--- src/rtl/bmr_tdee_qsys_pio_led_pkg.sv ---
// Shared definitions for the BMR/TDEE output PIO: register word addresses and
// pulse-timer state encodings, common with the switch input PIO.
package bmr_tdee_qsys_pio_led_pkg;

  localparam logic [1:0] PIO_ADDR_DATA     = 2'd0;
  localparam logic [1:0] PIO_ADDR_PULSE    = 2'd1;
  localparam logic [1:0] PIO_ADDR_OUTSET   = 2'd2;
  localparam logic [1:0] PIO_ADDR_OUTCLEAR = 2'd3;

  localparam logic [0:0] PULSE_IDLE   = 1'b0;
  localparam logic [0:0] PULSE_ACTIVE = 1'b1;

endpackage

--- src/rtl/bmr_tdee_qsys_pio_led_pulse_timer.sv ---
// Retriggerable one-shot: bits loaded into pulse_mask stay high for exactly
// PULSE_CYCLES clocks after the most recent non-zero load.
module bmr_tdee_pulse_timer
  import bmr_tdee_qsys_pio_led_pkg::*;
#(
  parameter int WIDTH        = 8,
  parameter int PULSE_CYCLES = 50000
) (
  input  logic             clk,
  input  logic             reset_n,
  input  logic             load,
  input  logic [WIDTH-1:0] load_mask,
  output logic [WIDTH-1:0] pulse_mask
);

  localparam int CNT_W = $clog2(PULSE_CYCLES);
  localparam logic [CNT_W-1:0] CNT_LAST = CNT_W'(PULSE_CYCLES - 1);

  logic [0:0]       state_q, state_d;
  logic [CNT_W-1:0] cnt_q, cnt_d;
  logic [WIDTH-1:0] mask_q, mask_d;
  logic             load_nz_s;
  logic             term_s;

  assign load_nz_s = load && (load_mask != {WIDTH{1'b0}});
  assign term_s    = (cnt_q == CNT_LAST);

  // Next-state logic; on the terminal cycle a retrigger drops the expiring bits
  always_comb begin
    state_d = state_q;
    cnt_d   = cnt_q;
    mask_d  = mask_q;
    case (state_q)
      PULSE_IDLE: begin
        if (load_nz_s) begin
          mask_d  = load_mask;
          cnt_d   = {CNT_W{1'b0}};
          state_d = PULSE_ACTIVE;
        end else begin
          mask_d  = mask_q;
          cnt_d   = cnt_q;
          state_d = PULSE_IDLE;
        end
      end
      PULSE_ACTIVE: begin
        if (load_nz_s) begin
          if (term_s) begin
            mask_d = load_mask;
          end else begin
            mask_d = mask_q | load_mask;
          end
          cnt_d   = {CNT_W{1'b0}};
          state_d = PULSE_ACTIVE;
        end else if (term_s) begin
          mask_d  = {WIDTH{1'b0}};
          cnt_d   = {CNT_W{1'b0}};
          state_d = PULSE_IDLE;
        end else begin
          mask_d  = mask_q;
          cnt_d   = cnt_q + CNT_W'(1);
          state_d = PULSE_ACTIVE;
        end
      end
      default: begin
        mask_d  = {WIDTH{1'b0}};
        cnt_d   = {CNT_W{1'b0}};
        state_d = PULSE_IDLE;
      end
    endcase
  end

  // State, counter and mask registers
  always_ff @(posedge clk or negedge reset_n) begin
    if (!reset_n) begin
      state_q <= PULSE_IDLE;
      cnt_q   <= {CNT_W{1'b0}};
      mask_q  <= {WIDTH{1'b0}};
    end else begin
      state_q <= state_d;
      cnt_q   <= cnt_d;
      mask_q  <= mask_d;
    end
  end

  assign pulse_mask = mask_q;

endmodule

--- src/rtl/bmr_tdee_qsys_pio_led.sv ---
// Avalon-MM output PIO: data register with atomic set/clear, plus a one-shot
// pulse register; out_port drives the board LEDs.
module bmr_tdee_qsys_pio_led
  import bmr_tdee_qsys_pio_led_pkg::*;
#(
  parameter int               WIDTH        = 8,
  parameter logic [WIDTH-1:0] RESET_VALUE  = '0,
  parameter int               PULSE_CYCLES = 50000
) (
  input  logic             clk,
  input  logic             reset_n,
  input  logic [1:0]       address,
  input  logic             chipselect,
  input  logic             write_n,
  input  logic [31:0]      writedata,
  output logic [31:0]      readdata,
  output logic [WIDTH-1:0] out_port
);

  logic [WIDTH-1:0] data_q, data_d;
  logic [31:0]      readdata_q, readdata_d;
  logic [WIDTH-1:0] wd_s;
  logic [WIDTH-1:0] pulse_mask_s;
  logic             write_s;
  logic             pulse_load_s;
  logic             unused_wd_s;

  assign write_s      = chipselect && !write_n;
  assign wd_s         = writedata[WIDTH-1:0];
  assign unused_wd_s  = ^writedata;
  assign pulse_load_s = write_s && (address == PIO_ADDR_PULSE);

  // Data register update from DATA / OUTSET / OUTCLEAR writes
  always_comb begin
    data_d = data_q;
    if (write_s) begin
      case (address)
        PIO_ADDR_DATA:     data_d = wd_s;
        PIO_ADDR_OUTSET:   data_d = data_q | wd_s;
        PIO_ADDR_OUTCLEAR: data_d = data_q & ~wd_s;
        PIO_ADDR_PULSE:    data_d = data_q;
        default:           data_d = data_q;
      endcase
    end else begin
      data_d = data_q;
    end
  end

  // Read mux, sampled every cycle regardless of chipselect
  always_comb begin
    readdata_d = 32'h0000_0000;
    case (address)
      PIO_ADDR_DATA:     readdata_d = 32'(data_q);
      PIO_ADDR_PULSE:    readdata_d = 32'(pulse_mask_s);
      PIO_ADDR_OUTSET:   readdata_d = 32'h0000_0000;
      PIO_ADDR_OUTCLEAR: readdata_d = 32'h0000_0000;
      default:           readdata_d = 32'h0000_0000;
    endcase
  end

  // Data and read-data registers
  always_ff @(posedge clk or negedge reset_n) begin
    if (!reset_n) begin
      data_q     <= RESET_VALUE;
      readdata_q <= 32'h0000_0000;
    end else begin
      data_q     <= data_d;
      readdata_q <= readdata_d;
    end
  end

  bmr_tdee_pulse_timer #(
    .WIDTH        (WIDTH),
    .PULSE_CYCLES (PULSE_CYCLES)
  ) u_pulse_timer (
    .clk        (clk),
    .reset_n    (reset_n),
    .load       (pulse_load_s),
    .load_mask  (wd_s),
    .pulse_mask (pulse_mask_s)
  );

  assign readdata = readdata_q;
  assign out_port = data_q | pulse_mask_s;

endmodule

--- config.mk ---
export PLATFORM = ihp-sg13g2
export DESIGN_NAME = bmr_tdee_qsys_pio_led
export DESIGN_NICKNAME = d
export VERILOG_FILES = /design/src/rtl/bmr_tdee_qsys_pio_led_pkg.sv /design/src/rtl/bmr_tdee_qsys_pio_led_pulse_timer.sv /design/src/rtl/bmr_tdee_qsys_pio_led.sv
export SDC_FILE = /design/constraint.sdc
export NUM_CORES = 1
export LEC_CHECK = 0
export BUFFER_PORTS_ARGS = -buffer_cell sg13g2_buf_4
export CAP_MARGIN = 20
export CORE_AREA = 24 24 105 124
export DETAILED_ROUTE_END_ITERATION = 10
export DIE_AREA = 0 0 129 148
export HOLD_SLACK_MARGIN = 0.12
export PLACE_DENSITY = 0.8
export SLEW_MARGIN = 20
export SYNTH_ARGS = -nofsm -noshare
export SYNTH_HDL_FRONTEND = slang
export SYNTH_HIERARCHICAL = 1
export SYNTH_SLANG_ARGS = --single-unit
--- constraint.sdc ---
create_clock -name clk -period 1.5 [get_ports clk]
set_input_delay 0.075 -clock clk [delete_from_list [all_inputs] [get_ports clk]]
set_output_delay 0.075 -clock clk [all_outputs]
set_load 0.02 [all_outputs]
--- ihp-sg13g2_excerpts/config.mk ---
# Some lines of ihp-sg13g2/config.mk
# A value set with ?= is a default, which the design's own settings replace.
export DONT_USE_CELLS += \
sg13g2_lgcp_1 \
sg13g2_sighold \
sg13g2_slgcp_1 \
sg13g2_dfrbp_2
export IO_PLACER_V ?= Metal2
export IO_PLACER_H ?= Metal3
export MIN_ROUTING_LAYER    ?= Metal2
export MAX_ROUTING_LAYER    ?= Metal5
--- ihp-sg13g2_excerpts/tech.lef ---
# Some lines of ihp-sg13g2/lef/sg13g2_tech.lef
LAYER Metal2
  TYPE ROUTING ;
  DIRECTION VERTICAL ;
  PITCH 0.48 ;
  WIDTH 0.20 ;
END Metal2
LAYER Metal3
  TYPE ROUTING ;
  DIRECTION HORIZONTAL ;
  PITCH 0.42 ;
  WIDTH 0.20 ;
END Metal3
LAYER Metal4
  TYPE ROUTING ;
  DIRECTION VERTICAL ;
  PITCH 0.48 ;
  WIDTH 0.20 ;
END Metal4
LAYER Metal5
  TYPE ROUTING ;
  DIRECTION HORIZONTAL ;
  PITCH 0.42 ;
  WIDTH 0.20 ;
END Metal5
# Some lines of ihp-sg13g2/lef/sg13g2_stdcell.lef
SITE CoreSite
  CLASS CORE ;
  SIZE 0.48 BY 3.78 ;
END CoreSite
--- ihp-sg13g2_excerpts/setRC.tcl ---
# Some lines of ihp-sg13g2/setRC.tcl
# Resistance in kohm and capacitance in pF, per um of wire. Final timing uses extracted values instead.
set_layer_rc -layer Metal2 -resistance 2.53519E-03 -capacitance 1.69121E-04
set_layer_rc -layer Metal3 -resistance 1.54329E-03 -capacitance 1.82832E-04
set_layer_rc -layer Metal4 -resistance 6.31424E-04 -capacitance 1.66454E-04
set_layer_rc -layer Metal5 -resistance 6.84051E-04 -capacitance 8.57431E-05
set_wire_rc -signal -resistance 2.07259E-03 -capacitance 1.73072E-04
set_wire_rc -clock -resistance 2.48603E-03 -capacitance 1.44812E-04
--- ihp-sg13g2_excerpts/cells.lib ---
/* An excerpt, not the whole library; the values are those that the flow read. Cells: for some kinds
   of gate, the type with the most total area after synthesis of run 1. It also covers part of the
   worst setup path after layout of run 1. Delay tables are given for some arcs of that path. Other
   cells, attributes and tables are omitted. */
/* ihp-sg13g2/lib/sg13g2_stdcell_typ_1p20V_25C.lib */
library (sg13g2_stdcell_typ_1p20V_25C) {
  delay_model : table_lookup;
  capacitive_load_unit (1,pf);
  leakage_power_unit : "1pW";
  time_unit : "1ns";
  voltage_unit : "1V";
  nom_temperature : 25;
  nom_voltage : 1.2;
  operating_conditions (sg13g2_stdcell_typ_1p20V_25C) {
    process : 1;
    temperature : 25;
    voltage : 1.2;
  }
  lu_table_template (TIMING_DELAY_7x7ds1) {
    variable_1 : input_net_transition;
    variable_2 : total_output_net_capacitance;
  }
  cell (sg13g2_a21oi_1) {
    area : 9.072;
    cell_leakage_power : 114.477;
    pin (Y) {
      direction : "output";
      function : "!((A1*A2)+B1)";
      max_capacitance : 0.3;
    }
    pin (A1) {
      direction : "input";
      capacitance : 0.00301392;
    }
    pin (A2) {
      direction : "input";
      capacitance : 0.00304949;
    }
    pin (B1) {
      direction : "input";
      capacitance : 0.00287829;
    }
  }
  cell (sg13g2_buf_1) {
    area : 7.2576;
    cell_leakage_power : 110.317;
    pin (X) {
      direction : "output";
      function : "A";
      max_capacitance : 0.3;
    }
    pin (A) {
      direction : "input";
      capacitance : 0.00226339;
    }
  }
  cell (sg13g2_dfrbpq_1) {
    area : 48.9888;
    cell_leakage_power : 510.516;
    pin (Q) {
      direction : "output";
      function : "IQ";
      max_capacitance : 0.3;
    }
    pin (CLK) {
      direction : "input";
      capacitance : 0.00276968;
    }
    pin (D) {
      direction : "input";
      capacitance : 0.00141962;
    }
    pin (RESET_B) {
      direction : "input";
      capacitance : 0.00508666;
    }
    ff (IQ,IQN) {
      clear : "RESET_B'";
      clocked_on : "CLK";
      next_state : "D";
    }
  }
  cell (sg13g2_dlygate4sd3_1) {
    area : 16.3296;
    pin (X) {
      direction : "output";
      function : "A";
      max_capacitance : 0.3;
      timing () {
        related_pin : "A";
        timing_sense : positive_unate;
        timing_type : combinational;
        cell_rise (TIMING_DELAY_7x7ds1) {
          index_1 ("0.0186, 0.0966, 0.174, 0.3294, 0.6408, 1.263, 2.5074");
          index_2 ("0.001, 0.0234, 0.039, 0.0648, 0.108, 0.18, 0.3");
          values ( \
            "0.345051, 0.422955, 0.467798, 0.540285, 0.660611, 0.859992, 1.19218", \
            "0.385669, 0.463611, 0.508373, 0.581009, 0.70106, 0.900757, 1.23277", \
            "0.415674, 0.493533, 0.53849, 0.610883, 0.731079, 0.930462, 1.26296", \
            "0.461351, 0.539393, 0.584227, 0.656789, 0.776793, 0.976513, 1.30874", \
            "0.528205, 0.60632, 0.651133, 0.723748, 0.843957, 1.04332, 1.37549", \
            "0.623385, 0.701443, 0.746487, 0.818748, 0.938895, 1.13876, 1.4709", \
            "0.743936, 0.822147, 0.867085, 0.939523, 1.05976, 1.25922, 1.59155" \
          );
        }
      }
    }
    pin (A) {
      direction : "input";
      capacitance : 0.00150175;
    }
  }
  cell (sg13g2_nand2_1) {
    area : 7.2576;
    cell_leakage_power : 81.2456;
    pin (Y) {
      direction : "output";
      function : "!(A*B)";
      max_capacitance : 0.3;
      timing () {
        related_pin : "B";
        timing_sense : negative_unate;
        timing_type : combinational;
        cell_fall (TIMING_DELAY_7x7ds1) {
          index_1 ("0.0186, 0.0966, 0.174, 0.3294, 0.6408, 1.263, 2.5074");
          index_2 ("0.001, 0.0234, 0.039, 0.0648, 0.108, 0.18, 0.3");
          values ( \
            "0.0350609, 0.128175, 0.191859, 0.297118, 0.473446, 0.766725, 1.25585", \
            "0.0596944, 0.16506, 0.229528, 0.335047, 0.5114, 0.805367, 1.2942", \
            "0.0739712, 0.196359, 0.264002, 0.370969, 0.547623, 0.84148, 1.33094", \
            "0.0923331, 0.247586, 0.323694, 0.43819, 0.618674, 0.913244, 1.40263", \
            "0.116725, 0.327295, 0.421046, 0.55329, 0.750662, 1.05624, 1.54838", \
            "0.151386, 0.445147, 0.56843, 0.735453, 0.970356, 1.31214, 1.83084", \
            "0.202186, 0.606791, 0.781096, 1.00635, 1.30755, 1.72415, 2.31785" \
          );
        }
      }
    }
    pin (A) {
      direction : "input";
      capacitance : 0.00288593;
    }
    pin (B) {
      direction : "input";
      capacitance : 0.00297812;
    }
  }
  cell (sg13g2_nor2b_2) {
    area : 12.7008;
    pin (Y) {
      direction : "output";
      function : "!(A+!B_N)";
      max_capacitance : 0.6;
      timing () {
        related_pin : "B_N";
        timing_sense : positive_unate;
        timing_type : combinational;
        cell_rise (TIMING_DELAY_7x7ds1) {
          index_1 ("0.0186, 0.0966, 0.174, 0.3294, 0.6408, 1.263, 2.5074");
          index_2 ("0.001, 0.0468, 0.078, 0.1296, 0.216, 0.36, 0.6");
          values ( \
            "0.0785573, 0.213982, 0.30378, 0.452294, 0.700361, 1.11411, 1.80351", \
            "0.116584, 0.252127, 0.34221, 0.490906, 0.739416, 1.15316, 1.84362", \
            "0.14183, 0.278166, 0.368214, 0.51686, 0.765546, 1.17908, 1.86885", \
            "0.178896, 0.316831, 0.406917, 0.555457, 0.803968, 1.21797, 1.90772", \
            "0.230183, 0.372619, 0.462722, 0.611102, 0.859727, 1.27363, 1.96328", \
            "0.299348, 0.451771, 0.541562, 0.690273, 0.938432, 1.35275, 2.04218", \
            "0.39223, 0.563752, 0.653312, 0.801278, 1.05065, 1.46385, 2.15312" \
          );
        }
      }
    }
    pin (A) {
      direction : "input";
      capacitance : 0.00567165;
    }
    pin (B_N) {
      direction : "input";
      capacitance : 0.00268047;
    }
  }
  cell (sg13g2_o21ai_1) {
    area : 9.072;
    cell_leakage_power : 126.64;
    pin (Y) {
      direction : "output";
      function : "!((A1+A2)*B1)";
      max_capacitance : 0.3;
    }
    pin (A1) {
      direction : "input";
      capacitance : 0.00337155;
    }
    pin (A2) {
      direction : "input";
      capacitance : 0.0033406;
    }
    pin (B1) {
      direction : "input";
      capacitance : 0.00320963;
    }
  }
}
# The excerpt's cells in the synthesized netlist of run 1

Cells by type:

| cell             | number | area of all instances (um^2) |
|---|---|---|
| dfrbpq_1         | 41     | 2008.5 |
| nand2_1          | 33     | 239.5 |
| buf_1            | 26     | 188.7 |
| o21ai_1          | 19     | 172.4 |
| a21oi_1          | 14     | 127.0 |
| nor2b_2          | 2      | 25.4 |
| other types (21) | 115    | 1202.9 |
| all cells        | 250    | 3964.4 |

# Worst setup path after layout of run 1, arc by arc

Loads are pin plus wire capacitance. Wire resistance can move a delay away from a plain table lookup.

Path kind: in2reg
Input arrival: 0.0750 ns

Arcs:

| cell          | timing arc | edges      | input wire delay (ns) | slew at the input (ns) | fanout | load (pF) | cell delay (ns) | arrival at the output (ns) |
|---|---|---|---|---|---|---|---|---|
| dlygate4sd3_1 | A->X       | rise->rise | 0.0000                | 0.0001                 | 1      | 0.0044    | 0.3473          | 0.4223 |
| buf_4         | A->X       | rise->rise | 0.0000                | 0.0395                 | 7      | 0.0275    | 0.1036          | 0.5259 |
| nor2b_2       | B_N->Y     | rise->rise | 0.0002                | 0.0434                 | 2      | 0.0082    | 0.1120          | 0.6382 |
| and2_1        | B->X       | rise->rise | 0.0001                | 0.0512                 | 2      | 0.0076    | 0.1041          | 0.7423 |
| inv_1         | A->Y       | rise->fall | 0.0001                | 0.0435                 | 1      | 0.0033    | 0.0325          | 0.7749 |
| a21oi_1       | B1->Y      | fall->rise | 0.0000                | 0.0212                 | 4      | 0.0195    | 0.1556          | 0.9306 |
| nand2_1       | B->Y       | rise->fall | 0.0004                | 0.1822                 | 1      | 0.0042    | 0.0928          | 1.0238 |
| o21ai_1       | B1->Y      | fall->rise | 0.0000                | 0.0543                 | 1      | 0.0032    | 0.0456          | 1.0694 |
| buf_1         | A->X       | rise->rise | 0.0000                | 0.0800                 | 8      | 0.0536    | 0.2256          | 1.2950 |
| o21ai_1       | A2->Y      | rise->fall | 0.0014                | 0.2228                 | 1      | 0.0050    | 0.1038          | 1.4002 |

Data arrival time: 1.4002 ns
Required time: 1.5962 ns
Slack: 0.1960 ns

==> results.toml, run 1 <==
[timing]
setup_tns_ns = 0
relSlewSlack = 0.883
skew_ns = 0.00610
finalCriticalPeriod_ns = 1.30
finalSetupViolCount = 0
fanout_violations = 0
slew_viol_final = 0
maxClockFrequency_mhz = 767
worst_pin_slew_ns = 0.293
finalHoldViolCount = 0
finalCritPeriodShare = 0.869
hold_ws_ns = 0.177
rsz0062_at_grt = "false"

[final_layout]
regArea_sq_um = 2010
multi_input_area_sq_um = 1550
drive_gt1_frac = 0.136
diodes = 0
fin_nets = 350
num-fill-cells = 390
synthToLayoutAreaGrowth_pct = 18.8
utilization = 0.618

[global_route]
grt_max_degree = 9
grt_pass1_wl_mm = 11.7
gr-total-overflow = 0
grt_usage = 0.0567
antenna_found_initial = 0
grt_pass1_vias = 1767

[worst_setup_path]
startpoint_type = "input port"
crit_cells = 10
r2r_cells = 6
worst-path-max-fanout = 8
critPathBufInv = 4
slowest_stage = "dlygate4sd3_1"
crit_chain = "dlygate4sd3_1 > buf_4 > nor2b_2 > and2_1 > inv_1 > a21oi_1 > nand2_1 > o21ai_1 > buf_1 > o21ai_1"
cp.required_ns = 1.60
arrival_ns = 1.40
cp_top_family = "buffers and inverters"
cp_common_cell = "o21ai_1"
critPathKind = "in -> reg"
slowest_delay_ns = 0.35
end_kind = "register"

[drt]
wl_mm = 7.52
ant_nets = 0
first_pass_iters = 4
metal2_length_mm = 4.45
viasPerCell = 5.56
vias = 1761
route.metal4.wl_um = 385
drcViolationCount = 0
drt_iter0_markers = 151
wire_per_inst_um = 23.7
dr_wl_metal3_mm = 2.68

[clock_network]
cts_tree = "built"
clockBufferDepth = 2
cts.repair.resized = 0
cts_num_sinks = 41
root_buffer = "buf_4"
clock_latency_ns = 0.22
cts.clk_slew.worst_paths_ns = 0.04
h-tree-depth = 3
numCtsBuffers = 9

[power]
p_sw_frac = 0.219
p_leak_uw = 0.210
p_int_uw = 2220
p_sw_uw = 621
powerDensity_nw_per_um2 = 603
ir_worst_vdd_uv = 4710
power_frac_comb = 0.163
p_clk_frac = 0.172
seq_power_share = 0.665

[floorplanning]
die_area_sq_um = 19100
rows = 25
start_util = 0.520
num_io_pins = 78
chipWidth_um = 129
taps = 0
core_area_sq_um = 7620
die-height_um = 148

[logic_synthesis]
syn_inst = 250
syn_area_sq_um = 3960
synth_common_cells = "dfrbpq_1, nand2_1, buf_1"
ys_warn_count = 4
synth.avg_cell_area_sq_um = 15.9
ys_ff_latch = 41
yosys.area.top_type = "dfrbpq_1"
yosysMostFrequentCell = "dfrbpq_1"
synth_area_leaders = "dfrbpq_1, nand2_1, buf_1"
ys_seq_area_frac = 0.507
synth_cell_types = 27
synthFlopType = "dfrbpq_1"
synth.top_cell.area_share = 0.507

[hold_path]
min_path_type = "in -> reg"
hold_depth = 3

[placed_design]
gp_congestion = 0.512
hpwl_mm = 5.64
port_buffers = 29

[job]
drv_cap = 0

[status]
status = "finished, final reports clean"
[final cells by class]
| cell class | instances | area share |
|---|---|---|
| Clock buffer | 9 | 0.0277 |
| Clock inverter | 7 | 0.00809 |
| Inverter | 12 | 0.0143 |
| Multi-Input combinational cell | 164 | 0.330 |
| Sequential cell | 41 | 0.426 |
| Tie cell | 24 | 0.0370 |
| Timing Repair Buffer | 60 | 0.156 |
[state kept, by name, indices dropped and copies added, names as in the netlist]
register	cells
u_pulse_timer/state_q	1
u_pulse_timer/cnt_q	16
readdata	8
u_pulse_timer/pulse_mask	8
data_q	8
[logic make-up (layout without fill, tap and decap cells)]
group,after synthesis,in the layout,synth area share
other cells,1,24,0.00183
simple gates,118,118,0.270
buf+inv,44,88,0.0993
flops,41,41,0.507
compound gates,35,35,0.0815
xor+xnor,11,11,0.0403
[path summary, 6_finish.rpt]
kind | from | to | slack, ns
max | address[0] | u_pulse_timer/pulse_mask[4]$_DFFE_PN0P_ | 0.20
min | address[1] | readdata[3]$_DFF_PN0_ | 0.18
max reg2reg | u_pulse_timer/cnt_q[0]$_DFFE_PN0P_ | u_pulse_timer/pulse_mask[4]$_DFFE_PN0P_ | 0.23
min reg2reg | u_pulse_timer/pulse_mask[1]$_DFFE_PN0P_ | readdata[1]$_DFF_PN0_ | 0.31
max in group asynchronous | reset_n | u_pulse_timer/cnt_q[9]$_DFFE_PN0P_ | 0.56
min in group asynchronous | reset_n | data_q[3]$_DFFE_PN0P_ | 0.41
[power by group through the flow]
stage | Combinational, uW | Clock [uW] | Sequential, uW
after floorplan | 295 | 0 | 1890
after global placement | 429 | 0 | 1900
after detailed placement | 439 | 0 | 1910
after CTS | 460 | 502 | 1890
after global routing | 515 | 549 | 1910
final | 464 | 488 | 1890
[what timing repair did]
action | 4_1_cts | 5_1_grt
endpoints found under the setup margin | 0 | 1
setup buffers | 0 | 1
endpoints found under the hold margin | 17 | 0
hold buffers | 10 | 0
[per-stage QoR]
step / setup WS, ns / cell area (sq um) / total power, uW / instances
6_report: 0.196 / 4710 / 2840 / 317
4_1_cts: 0.167 / 4700 / 2850 / 316
3_3_place_gp: 0.189 / 4370 / 2330 / 290
2_1_floorplan: 0.341 / 4130 / 2180 / 273
3_5_place_dp: 0.187 / 4370 / 2350 / 290
5_1_grt: 0.0912 / 4710 / 2980 / 317
[layer usage]
metal,part of all wire,GRT usage
Metal5,0,0
Metal4,0.051,0
Metal3,0.36,0.0765
Metal2,0.59,0.159
[cells in the final DEF, fill, tap and decap left out]
cell / instances
dfrbpq_1: 41
buf_4: 38
nand2_1: 33
tielo: 24
buf_1: 21
o21ai_1: 19
inv_1: 18
a21oi_1: 14
nor2_1: 14
nand3_1: 13
nand2b_1: 10
nand3b_1: 10
dlygate4sd3_1: 10
nor2b_1: 9
or2_1: 8
xor2_1: 8
nand4_1: 6
nor3_1: 6
nor4_1: 4
xnor2_1: 3
nor2b_2: 2
nor4_2: 2
and2_1: 1
a21o_1: 1
inv_2: 1
a22oi_1: 1
[worst reg2reg max path: cells and delay by family, from the launching register on]
kind	cells	stage delay, ns
buffers and inverters	1	0.23
and+or+nand+nor	3	0.48
DFF	1	0.23
AOI/OAI and AO/OA	2	0.22
Note: power is estimated with default switching activity, not from simulation.
==> inputs of run 2 (changes only) <==
--- a/config.mk
+++ b/config.mk
@@ -7,11 +7,10 @@
 export LEC_CHECK = 0
 export BUFFER_PORTS_ARGS = -buffer_cell sg13g2_buf_4
 export CAP_MARGIN = 20
-export CORE_AREA = 24 24 105 124
+export CORE_AREA = 24 24 140 166
 export DETAILED_ROUTE_END_ITERATION = 10
-export DIE_AREA = 0 0 129 148
+export DIE_AREA = 0 0 164 190
 export HOLD_SLACK_MARGIN = 0.12
-export PLACE_DENSITY = 0.8
 export SLEW_MARGIN = 20
 export SYNTH_ARGS = -nofsm -noshare
 export SYNTH_HDL_FRONTEND = slang
==> constraint.sdc (replaced) <==
create_clock -name clk -period 1.26 [get_ports clk]
set_input_delay 0.063 -clock clk [delete_from_list [all_inputs] [get_ports clk]]
set_output_delay 0.063 -clock clk [all_outputs]
set_load 0.02 [all_outputs]
==> results.toml, run 2 (synthesis results as in run 1) <==
[power]
p_clk_frac = 0.172
p_int_uw = 2660
p_leak_uw = 0.708
seq_power_share = 0.651
power_frac_comb = 0.177
powerDensity_nw_per_um2 = 713
p_sw_uw = 752
power.total_uw = 3410
p_sw_frac = 0.220
ir_worst_vdd_uv = 6620

[worst_setup_path]
critPathKind = "reg -> reg"
end_kind = "register"
r2r_end = "u_pulse_timer/cnt_q[9]$_DFFE_PN0P_"
cp.required_ns = 1.37
worst-path-max-fanout = 6
startpoint_type = "register"
critPathCapture = "u_pulse_timer/cnt_q[9]$_DFFE_PN0P_"
worstReg2RegStart = "u_pulse_timer/cnt_q[2]$_DFFE_PN0P_"
startpoint = "u_pulse_timer/cnt_q[2]$_DFFE_PN0P_"
r2r_setup_slack_ns = 0.06
arrival_ns = 1.31
r2r_cells = 6

[global_route]
grt_busiest_layer = "Metal2"
gr-total-overflow = 0
grt_usage = 0.0358
grt_max_degree = 9
metal2_usage = 0.0830
grt_pass1_vias = 1994
use_metal3 = 0.0613
antenna_found_initial = 0
grt_pass1_wl_mm = 12.6
globalRoutemetal4Util = 0.000857

[floorplanning]
die-height_um = 190
chipWidth_um = 164
taps = 0
die_area_sq_um = 31200
rows = 36
num_io_pins = 78
start_util = 0.252
core_area_sq_um = 15700

[final_layout]
stdcell_area_sq_um = 4790
synthToLayoutAreaGrowth_pct = 20.8
diodes = 0
drive_gt1_frac = 0.148
largest_reg_flops = 16
largest_register = "u_pulse_timer/cnt_q"
final_common_cell = "dfrbpq_1"
mostFrequentLayoutCells = "dfrbpq_1, buf_4, nand2_1, buf_1, tielo"
fin_nets = 357
num-fill-cells = 1045

[hold_path]
min_path_type = "in -> reg"

[drt]
wire_per_inst_um = 24.2
first_pass_iters = 4
drcViolationCount = 0
viasPerCell = 5.58
wl_mm = 7.83
ant_nets = 0
drt_iter0_markers = 88
vias = 1807

[timing]
finalCritPeriodShare = 0.949
finalSetupViolCount = 0
maxClockFrequency_mhz = 836
slew_viol_final = 0
hold_ws_ns = 0.148
relSlewSlack = 0.896
fanout_violations = 0
skew_ns = 0.00482
worst_pin_slew_ns = 0.261
finalHoldViolCount = 0
rsz0062_at_grt = "true"
finalCriticalPeriod_ns = 1.20

[placed_design]
hpwl_mm = 5.91
port_buffers = 29
gp_congestion = 0.528
postPlaceCellArea_sq_um = 4420

[clock_network]
cts.clk_slew.worst_paths_ns = 0.05
cts_tree = "built"
clockBufferDepth = 2
cts_num_sinks = 41
root_buffer = "buf_4"
h-tree-depth = 3
numCtsBuffers = 9
clock_latency_ns = 0.23

[status]
status = "finished, final reports clean"

[job]
drv_cap = 0
## run 2: worst min path at each step
stage,start,to,slack (ns),depth (start not counted)
5_1_grt,address[1],readdata[7]$_DFF_PN0_,0.15,3
4_1_cts,address[1],readdata[6]$_DFF_PN0_,0.15,3
2_1_floorplan,reset_n,data_q[0]$_DFFE_PN0P_,0.16,0
3_5_place_dp,writedata[0],u_pulse_timer/pulse_mask[0]$_DFFE_PN0P_,0.24,3
3_3_place_gp,writedata[0],u_pulse_timer/pulse_mask[0]$_DFFE_PN0P_,0.24,3
6_report,address[1],readdata[1]$_DFF_PN0_,0.15,3
## run 2: per-layer routing
| layer | wire, um | up-vias | part of all wire |
|---|---|---|---|
| Metal1 | - | 961 | - |
| Metal2 | 4070 | 824 | 0.52 |
| Metal3 | 3680 | 22 | 0.47 |
| Metal4 | 75 | 0 | 0.0096 |
| Metal5 | 0 | - | 0 |
## run 2: per-stage QoR
| step | setup TNS (ns) | cells | setup WS (ns) | util |
|---|---|---|---|---|
| 5_1_grt | -0.0367 | 324 | -0.0367 | 0.304 |
| 3_5_place_dp | 0 | 295 | 0.0262 | 0.281 |
| 2_1_floorplan | 0 | 273 | 0.113 | - |
| 3_3_place_gp | 0 | 295 | 0.0674 | 0.281 |
| 4_1_cts | 0 | 321 | 0.00361 | 0.302 |
| 6_report | 0 | 324 | 0.0642 | 0.304 |
## run 2: cell type report
class,count,area (sq um),share of cell area
flip-flops and latches,41,2010,0.419
clock buffers,9,131,0.0273
clock inverters,7,38.1,0.00796
repair buffers,67,798,0.167
tie cells,24,174,0.0364
inverters,12,67.1,0.0140
multi-input cells,164,1570,0.328
## run 2: power groups by stage
stage          Clock, uW  Sequential, uW  Combinational (uW)
3_5_place_dp           0            2240                 582
2_1_floorplan          0            2250                 351
6_report             587            2220                 603
5_1_grt              658            2250                 680
4_1_cts              608            2230                 607
3_3_place_gp           0            2240                 573
## run 2: critical path: stages, from the launching register on
cell and delay (ns):
dfrbpq_1 0.22, nand4_1 0.19, nor4_2 0.16, nand3_1 0.13, buf_1 0.16, a21oi_1 0.12, o21ai_1 0.09
## run 2: timing repair
item,4_1_cts,5_1_grt
hold buffers,10,0
setup buffers,0,3
resized for setup,0,2
setup endpoints to repair,0,12
endpoints found under the hold margin,20,0
==> inputs of run 3 (changes only) <==
--- a/config.mk
+++ b/config.mk
@@ -5,11 +5,12 @@
 export SDC_FILE = /design/constraint.sdc
 export NUM_CORES = 1
 export LEC_CHECK = 0
+export ABC_AREA = 1
 export BUFFER_PORTS_ARGS = -buffer_cell sg13g2_buf_4
 export CAP_MARGIN = 20
-export CORE_AREA = 24 24 140 166
+export CORE_AREA = 24 24 141 167
 export DETAILED_ROUTE_END_ITERATION = 10
-export DIE_AREA = 0 0 164 190
+export DIE_AREA = 0 0 165 191
 export HOLD_SLACK_MARGIN = 0.12
 export SLEW_MARGIN = 20
 export SYNTH_ARGS = -nofsm -noshare
==> results.toml, run 3 <==
[status]
status = "finished, final reports clean"

[drt]
viasPerCell = 5.15
wl_mm = 7.71
first_pass_iters = 4
wire_per_inst_um = 21.7
ant_nets = 0
drcViolationCount = 0
vias = 1827
drt_iter0_markers = 73

[logic_synthesis]
synth.avg_cell_area_sq_um = 13.8
synth_cell_types = 23
synth_area_leaders = "dfrbpq_1, nand2_1, inv_1"
syn_inst = 291
syn_area_sq_um = 4010
synth.top_cell.area_share = 0.501
synthFlopType = "dfrbpq_1"
ys_ff_latch = 41
yosys.area.top_type = "dfrbpq_1"
ys_warn_count = 4
yosysMostFrequentCell = "nand2_1"
synth_common_cells = "nand2_1, dfrbpq_1, inv_1"
ys_seq_area_frac = 0.501

[final_layout]
drive_gt1_frac = 0.169
diodes = 0
num-fill-cells = 1119
fin_nets = 388
synthToLayoutAreaGrowth_pct = 21.6
largest_register = "u_pulse_timer/cnt_q"
final_common_cell = "nand2_1"
mostFrequentLayoutCells = "nand2_1, inv_1, dfrbpq_1, buf_4, tielo"
largest_reg_flops = 16

[floorplanning]
die_area_sq_um = 31500
chipWidth_um = 165
core_area_sq_um = 16300
rows = 37
start_util = 0.246
die-height_um = 191
taps = 0
num_io_pins = 78

[timing]
rsz0062_at_grt = "true"
fanout_violations = 0
worst_pin_slew_ns = 0.408
finalCritPeriodShare = 0.924
skew_ns = 0.00218
slew_viol_final = 0
finalSetupViolCount = 0
setup_tns_ns = 0
finalHoldViolCount = 0
maxClockFrequency_mhz = 859
relSlewSlack = 0.837
hold_ws_ns = 0.131
finalCriticalPeriod_ns = 1.16

[global_route]
grt_usage = 0.0354
gr-total-overflow = 0
grt_pass1_wl_mm = 12.3
grt_pass1_vias = 1904
antenna_found_initial = 0
grt_max_degree = 9

[worst_setup_path]
cp.required_ns = 1.30
critPathKind = "in -> reg"
arrival_ns = 1.21
startpoint_type = "input port"
worst-path-max-fanout = 8
worstReg2RegStart = "u_pulse_timer/cnt_q[0]$_DFFE_PN0P_"
startpoint = "writedata[6]"
end_kind = "register"

[placed_design]
port_buffers = 29
hpwl_mm = 6.07
gp_congestion = 0.525

[job]
drv_cap = 0

[power]
powerDensity_nw_per_um2 = 727
ir_worst_vdd_uv = 11000
p_leak_uw = 0.735

[clock_network]
cts_num_sinks = 41
numCtsBuffers = 9
clock_latency_ns = 0.17
root_buffer = "buf_8"
cts.clk_slew.worst_paths_ns = 0.03
post-cts-setup-buffers = 0
cts_tree = "built"
h-tree-depth = 3
clockBufferDepth = 2

[hold_path]
min_from = "address[0]"
min_path_type = "in -> reg"
[run 3: through the flow]
step	setup slack, ns	total power (uW)	instance area (sq um)	cells	utilization
2_1_floorplan	0.213	2440	4180	314	-
4_1_cts	0.0836	3570	4870	355	0.299
3_3_place_gp	0.209	2620	4470	330	0.274
6_report	0.0961	3540	4880	355	0.299
5_1_grt	-0.00801	3700	4880	355	0.299
3_5_place_dp	0.213	2640	4470	330	0.274
[run 3: metal layers]
| metal | track usage | vias up | wire [um] |
|---|---|---|---|
| Metal5 | 0 | - | 0 |
| Metal4 | 0 | 0 | 23 |
| Metal3 | 0.0626 | 9 | 3740 |
| Metal2 | 0.0804 | 813 | 3940 |
| Metal1 | - | 1005 | - |
[run 3: worst max-delay path: stages]
cell and delay [ns]:
dlygate4sd3_1 0.36, buf_4 0.08, nor2_1 0.07, nand2_1 0.07, nor2_1 0.09, nor2b_2 0.08, nor2_2 0.08, inv_2 0.08
nand2_2 0.11, nand2_1 0.07, o21ai_1 0.05
[run 3: cell families after synthesis]
kind of cell,share of synthesized area
AO/OA/AOI/OAI,0.0656
AND/OR/NAND/NOR,0.300
other,0.00181
buffers and inverters,0.116
multiplexers,0.00498
XOR/XNOR,0.0109
flip-flops,0.501
[run 3: cell type report]
type | instances | area [sq um] | area share
Clock buffer | 9 | 212 | 0.0435
Clock inverter | 7 | 38.1 | 0.00782
Inverter | 42 | 234 | 0.0480
Multi-Input combinational cell | 180 | 1530 | 0.314
Sequential cell | 41 | 2010 | 0.412
Tie cell | 24 | 174 | 0.0357
Timing Repair Buffer | 52 | 675 | 0.138
[run 3: report_power, final]
| part | switching [uW] | total [uW] | internal [uW] |
|---|---|---|---|
| logic | 275 | 511 | 237 |
| clock network | 362 | 904 | 541 |
| registers | 101 | 2130 | 2030 |
| total | 738 | 3540 | 2800 |
[run 3: final timing paths]
kind,slack (ns),end,depth (start not counted)
worst max register to register,0.20,u_pulse_timer/cnt_q[12]$_DFFE_PN0P_,7
max in group asynchronous,0.36,u_pulse_timer/pulse_mask[1]$_DFFE_PN0P_,4
worst min register to register,0.29,u_pulse_timer/pulse_mask[3]$_DFFE_PN0P_,2
worst min-delay path,0.13,readdata[0]$_DFF_PN0_,3
min in group asynchronous,0.46,u_pulse_timer/pulse_mask[6]$_DFFE_PN0P_,2
worst max-delay path,0.1,u_pulse_timer/pulse_mask[2]$_DFFE_PN0P_,11
[run 3: what timing repair did]
| action | in CTS | in global routing |
|---|---|---|
| hold endpoints to repair | 19 | 0 |
| setup endpoints to repair | 0 | 3 |
| resized for setup | 0 | 2 |
| hold buffers | 9 | 0 |
